===== src/rtl/iter_mdu.sv =====
// Iterative multiply/divide unit with HI/LO result registers.
// Multiply-class ops run a fixed countdown of MUL_LAT cycles and commit the
// full double-width result at the end; divides run WIDTH restoring-division
// iterations on magnitudes followed by one sign-fix/commit cycle.
//
// Handshake: start is a one-cycle issue strobe sampled on a rising edge; it is
// only accepted while busy=0 (otherwise dropped without effect), and done
// pulses for exactly one cycle after HI/LO are written. flush aborts the
// current operation and blocks any start presented on the same edge.
module iter_mdu #(
  parameter int WIDTH   = 32,
  parameter int MUL_LAT = 5
) (
  input  logic             clk,
  input  logic             reset,
  input  logic             start,
  input  logic [3:0]       op,
  input  logic [WIDTH-1:0] d1,
  input  logic [WIDTH-1:0] d2,
  input  logic             flush,
  output logic             busy,
  output logic             done,
  output logic [WIDTH-1:0] hi,
  output logic [WIDTH-1:0] lo,
  output logic [1:0]       o_dbg_state
);

  typedef enum logic [1:0] {
    S_IDLE = 2'd0,
    S_MUL  = 2'd1,
    S_DIV  = 2'd2
  } state_t;

  localparam int CW = 7;
  // Countdown starts at L-1 so the commit lands exactly L edges after issue.
  localparam logic [CW-1:0] MUL_CNT = CW'(MUL_LAT - 1);
  localparam logic [CW-1:0] DIV_CNT = CW'(WIDTH);

  state_t           r_state;
  logic [CW-1:0]    r_cnt;
  logic [3:0]       r_op;
  logic [WIDTH-1:0] r_a;
  logic [WIDTH-1:0] r_b;
  logic [WIDTH-1:0] r_rem;
  logic [WIDTH-1:0] r_quo;
  logic [WIDTH-1:0] r_dvs;
  logic             r_neg_q;
  logic             r_neg_r;
  logic             r_dz;
  logic [WIDTH-1:0] r_hi;
  logic [WIDTH-1:0] r_lo;
  logic             r_busy;
  logic             r_done;

  // Multiply datapath (operands are latched, HI/LO cannot change while busy).
  logic                 w_mul_signed;
  logic [2*WIDTH-1:0]   w_a_ext;
  logic [2*WIDTH-1:0]   w_b_ext;
  logic [2*WIDTH-1:0]   w_prod;
  logic [2*WIDTH-1:0]   w_acc;
  logic [2*WIDTH-1:0]   w_mul_res;

  // Divide datapath.
  logic                 w_in_signed;
  logic                 w_d1_neg;
  logic                 w_d2_neg;
  logic [WIDTH-1:0]     w_d1_abs;
  logic [WIDTH-1:0]     w_d2_abs;
  logic [WIDTH:0]       w_shift;
  logic [WIDTH-1:0]     w_trial;
  logic                 w_fits;
  logic [WIDTH-1:0]     w_q_fix;
  logic [WIDTH-1:0]     w_r_fix;

  assign w_mul_signed = ~r_op[0];
  assign w_a_ext = w_mul_signed ? {{WIDTH{r_a[WIDTH-1]}}, r_a} : {{WIDTH{1'b0}}, r_a};
  assign w_b_ext = w_mul_signed ? {{WIDTH{r_b[WIDTH-1]}}, r_b} : {{WIDTH{1'b0}}, r_b};
  assign w_prod  = w_a_ext * w_b_ext;
  assign w_acc   = {r_hi, r_lo};

  // Select plain product, accumulate or subtract according to the op class.
  always_comb begin
    w_mul_res = w_prod;
    case (r_op[2:1])
      2'b10:   w_mul_res = w_acc + w_prod;
      2'b11:   w_mul_res = w_acc - w_prod;
      default: w_mul_res = w_prod;
    endcase
  end

  // Divide works on magnitudes; the signs are reapplied in the final cycle.
  assign w_in_signed = ~op[0];
  assign w_d1_neg    = w_in_signed & d1[WIDTH-1];
  assign w_d2_neg    = w_in_signed & d2[WIDTH-1];
  assign w_d1_abs    = w_d1_neg ? -d1 : d1;
  assign w_d2_abs    = w_d2_neg ? -d2 : d2;

  // One restoring step: shift the next dividend bit into the remainder.
  assign w_shift = {r_rem, r_quo[WIDTH-1]};
  assign w_fits  = (w_shift >= {1'b0, r_dvs});
  assign w_trial = w_shift[WIDTH-1:0] - r_dvs;
  assign w_q_fix = r_neg_q ? -r_quo : r_quo;
  assign w_r_fix = r_neg_r ? -r_rem : r_rem;

  // Main FSM: issue decode, multiply countdown, divide iterations and commit.
  always_ff @(posedge clk) begin
    if (reset) begin
      r_state <= S_IDLE;
      r_cnt   <= '0;
      r_op    <= '0;
      r_a     <= '0;
      r_b     <= '0;
      r_rem   <= '0;
      r_quo   <= '0;
      r_dvs   <= '0;
      r_neg_q <= 1'b0;
      r_neg_r <= 1'b0;
      r_dz    <= 1'b0;
      r_hi    <= '0;
      r_lo    <= '0;
      r_busy  <= 1'b0;
      r_done  <= 1'b0;
    end else begin
      r_done <= 1'b0;
      if (flush) begin
        // Abort: drop whatever is in flight and refuse a same-edge issue.
        r_state <= S_IDLE;
        r_busy  <= 1'b0;
      end else begin
        case (r_state)
          S_IDLE: begin
            if (start) begin
              case (op)
                4'd0, 4'd1, 4'd4, 4'd5, 4'd6, 4'd7: begin
                  r_state <= S_MUL;
                  r_busy  <= 1'b1;
                  r_cnt   <= MUL_CNT;
                  r_op    <= op;
                  r_a     <= d1;
                  r_b     <= d2;
                end
                4'd2, 4'd3: begin
                  r_state <= S_DIV;
                  r_busy  <= 1'b1;
                  r_cnt   <= DIV_CNT;
                  r_op    <= op;
                  r_a     <= d1;
                  r_b     <= d2;
                  r_rem   <= '0;
                  r_quo   <= w_d1_abs;
                  r_dvs   <= w_d2_abs;
                  r_neg_q <= w_d1_neg ^ w_d2_neg;
                  r_neg_r <= w_d1_neg;
                  r_dz    <= (d2 == '0);
                end
                4'd8:    r_hi <= d1;
                4'd9:    r_lo <= d1;
                default: ;
              endcase
            end
          end
          S_MUL: begin
            if (r_cnt == '0) begin
              {r_hi, r_lo} <= w_mul_res;
              r_done       <= 1'b1;
              r_busy       <= 1'b0;
              r_state      <= S_IDLE;
            end else begin
              r_cnt <= r_cnt - 1'b1;
            end
          end
          S_DIV: begin
            if (r_cnt == '0) begin
              // Sign-fix cycle; divide by zero returns all-ones / dividend.
              if (r_dz) begin
                r_lo <= '1;
                r_hi <= r_a;
              end else begin
                r_lo <= w_q_fix;
                r_hi <= w_r_fix;
              end
              r_done  <= 1'b1;
              r_busy  <= 1'b0;
              r_state <= S_IDLE;
            end else begin
              r_rem <= w_fits ? w_trial : w_shift[WIDTH-1:0];
              r_quo <= {r_quo[WIDTH-2:0], w_fits};
              r_cnt <= r_cnt - 1'b1;
            end
          end
          default: begin
            r_state <= S_IDLE;
            r_busy  <= 1'b0;
          end
        endcase
      end
    end
  end

  assign busy        = r_busy;
  assign done        = r_done;
  assign hi          = r_hi;
  assign lo          = r_lo;
  assign o_dbg_state = r_state;

endmodule

===== config.mk =====
export PLATFORM = ihp-sg13g2
export DESIGN_NAME = iter_mdu
export DESIGN_NICKNAME = d
export VERILOG_FILES = /design/src/rtl/iter_mdu.sv
export SDC_FILE = /design/constraint.sdc
export NUM_CORES = 2
export LEC_CHECK = 0
export ABC_AREA = 1
export BUFFER_PORTS_ARGS = -buffer_cell sg13g2_buf_2
export CAP_MARGIN = 15
export CORE_ASPECT_RATIO = 1.75
export CORE_MARGIN = 20
export CORE_UTILIZATION = 40
export CTS_CLUSTER_SIZE = 5
export DETAILED_ROUTE_END_ITERATION = 8
export GPL_TIMING_DRIVEN = 0
export HOLD_SLACK_MARGIN = 0.06
export SYNTH_ARGS = -nofsm -noshare
export SYNTH_HDL_FRONTEND = slang
export SYNTH_SLANG_ARGS = --single-unit

===== constraint.sdc =====
create_clock -name clk -period 7.71 [get_ports clk]
set_clock_uncertainty 0.2 [all_clocks]
set_input_delay 0.771 -clock clk [delete_from_list [all_inputs] [get_ports clk]]
set_output_delay 0.771 -clock clk [all_outputs]
set_load 0.01 [all_outputs]

==> results.toml <==
[clock_network]
ctsRootBufferMaster = "buf_16"
clk_path_buf_depth = 3
cts-buffers-inserted = 58
tritoncts = "done"
cts.sinks = 241
cts_htree_levels = 3
clkTransAtPathRegs_ns = 0.02
clk_latency_ns = 0.30

[timing]
setup_tns_ns = -10.79
layout_setup_ws_ns = -0.854
relSlewSlack_pct = 71.0
worstMarginPinSlew_ns = 0.727
setup_violations = 21
fin_crit_sh_pct = 111
finalMaxSlewViolations = 0
hold_violations = 0
fmax_ghz = 0.117
fin_crit_ns = 8.56
drv_fanout = 0
rsz0062_at_grt = "true"

[synthesis]
yosysSeqAreaShare_pct = 8.80
synth-seq-cells = 241
avgSynthCellArea_um2 = 10.4
ys.flop_type = "dfrbpq_1"
ys_top_cells_by_area = "xnor2_1, xor2_1, nand2_1, dfrbpq_1, a21oi_1"
ys_types = 38
postSynthCellCount = 12900
yosysMostFrequentCell = "nand2_1"
yosysTopAreaCellShare_pct = 15.3
synth_top_area_cell = "xnor2_1"
yosysWarnings = 1
ys_top_cells_by_count = "nand2_1, inv_1, xnor2_1, xor2_1, a21oi_1"
syn_area_mm2 = 0.134

[placement]
port_buffers = 115
place_hpwl_um = 397000
place.gp.congestion = 0.578

[pwr]
sequentialPowerShare_pct = 17.0
power.internal_uw = 6050
clkPwrFrac_pct = 16.2
vdd_drop_max_mv = 5.26
p_sw_share_pct = 45.1
p_switching_uw = 4980
power.density_mw_per_mm2 = 72.7
leakagePower_uw = 11.8
pwr-share-comb_pct = 66.8

[final_layout]
syn2layout_area_growth_pct = 13.1
seq_area_mm2 = 0.0118
multi_input_area_mm2 = 0.108
postLayoutCoreUtil_pct = 45.7
final_nets = 14600
layout-drive-gt1-share_pct = 8.77
nFillCells = 21800

[drt]
wl_um = 460000
ant_nets = 0
vias = 90500
wl_metal2_um = 218000
drt_iter0_drc = 8432
wl_metal3_um = 141000
routedWlPerCell_um = 31.6
drt_pre_antenna_iters = 5
wl_metal4_um = 99800
route.detailed.drc = 0
routed_via_density = 6.22

[setup_path]
crit_arrival_ns = 8.52
reg2reg_from = "r_b[3]"
required_ns = 7.66
critPathLaunch = "r_b[3]"
crit_top_cell = "buf_1"
slowest_stage = "a21oi_1"
worst_setup_path_start_kind = "flop"
cp-end-kind = "flop"
worstSetupPathType = "flop to flop"
cpPeakStageDelay_ns = 0.31
worst-path-max-fanout = 7

[global_routing]
grt_usage_pct = 14.8
grt_overflow_total = 0
antenna_found_initial = 15
grt_pass1_vias = 76600
grt_start_max_net_pins = 9
grt_pass1_wl_um = 631000

[hold_path]
hold_start = "busy"
min_path_type = "flop to flop"

[floorplanning]
rows = 201
coreArea_mm2 = 0.332
initial_core_util_pct = 40.4
num_io_pins = 140
dieWidth_um = 478
die-area_mm2 = 0.385
die_h_um = 806
num_tap_cells = 0

[flow_run]
drv_cap = 0

[outcome]
status = "complete, but fails checks"
violations = "setup timing"
[layout make-up]
type	instances	area share, %
timing repair buffer	1341	7.61
inverter	1488	5.42
clock inverter	1	0.00359
buffer	718	4.91
antenna	4	0.0143
clock buffer	66	1.96
multi-input combinational	10400	71.1
tie	241	1.15
sequential	241	7.80
[sequential cells by signal, indices dropped and copies added, names as in the netlist]
name         count
hi              32
done             1
r_neg_r          1
r_rem           32
r_quo           32
r_op             3
r_a             32
r_dz             1
lo              32
busy             1
r_b             32
r_neg_q          1
r_cnt            7
r_dvs           32
o_dbg_state      2
[metal layers]
metal   GRT usage [%]  part of all wire, %
Metal5              0                 0.22
Metal4           7.10                   22
Metal3           16.2                   31
Metal2           38.9                   47
[power groups by stage]
stage / clock network, µW / logic (µW) / registers [µW]
floorplan: 0 / 4680 / 1850
global placement: 0 / 6090 / 1880
detailed placement: 0 / 6280 / 1890
CTS: 1760 / 6920 / 1880
global route: 1820 / 7980 / 1880
finish: 1790 / 7380 / 1880
[placed cells by master (no fill, tap or decap), types with 87 or more instances in the layout]
master and count:
nand2_1 2127, a21oi_1 1164, and2_1 331, nand3_1 488, nand2b_1 312, nand2_2 361
o21ai_1 611, a221oi_1 106, tiehi 241, buf_1 1472, nor2b_1 345, inv_1 1432
nor2_1 1010, buf_16 87, buf_2 354, buf_4 94, buf_8 117, dfrbpq_1 225
xor2_1 1386, a22oi_1 107, xnor2_1 1410, a21o_1 351
[what timing repair did]
action                     CTS  global route
setup buffers              610           265
hold buffers                 0             0
pin swaps                  246           228
setup endpoints to repair   26            26
resized for setup          416           184
[stage by stage]
step                area (µm²)  total power [µW]  setup WS, ns  hold slack (ns)  instances
global route            152000             11700         -1.37            0.114      14500
floorplan               136000              6530         0.814           0.0618      13100
CTS                     149000             10600        -0.382           0.0985      14300
global placement        137000              7980         -1.09           0.0782      13300
detailed placement      140000              8170         -2.24           0.0817      13600
finish                  152000             11000        -0.854           0.0903      14500
[logic make-up after synthesis]
family	count (synthesis)	share of synthesized area, %
and+or+nand+nor	5238	31.5
AOI/OAI and AO/OA	2408	17.9
DFF	241	8.80
xor gates and xnor gates	2796	30.3
buffers and inverters	2215	11.5
muxes	3	0.0406
other	1	0.00541
[worst paths after layout]
| check | to | slack, ns | cells past startpoint |
|---|---|---|---|
| max | hi[3] | -0.85 | 93 |
| min | busy | 0.09 | 2 |
| max reg2reg | hi[3] | -0.85 | 93 |
| min reg2reg | busy | 0.09 | 2 |
[worst max-delay path: cells and delay by family, from the launching register on]
family	cells	cell delay (ns)
AO/OA/AOI/OAI	3	0.50
AND/OR/NAND/NOR	29	1.86
flip-flops	1	0.18
XOR/XNOR	14	2.15
buffers and inverters	47	3.46
Note: power is estimated with default switching activity, not from simulation.
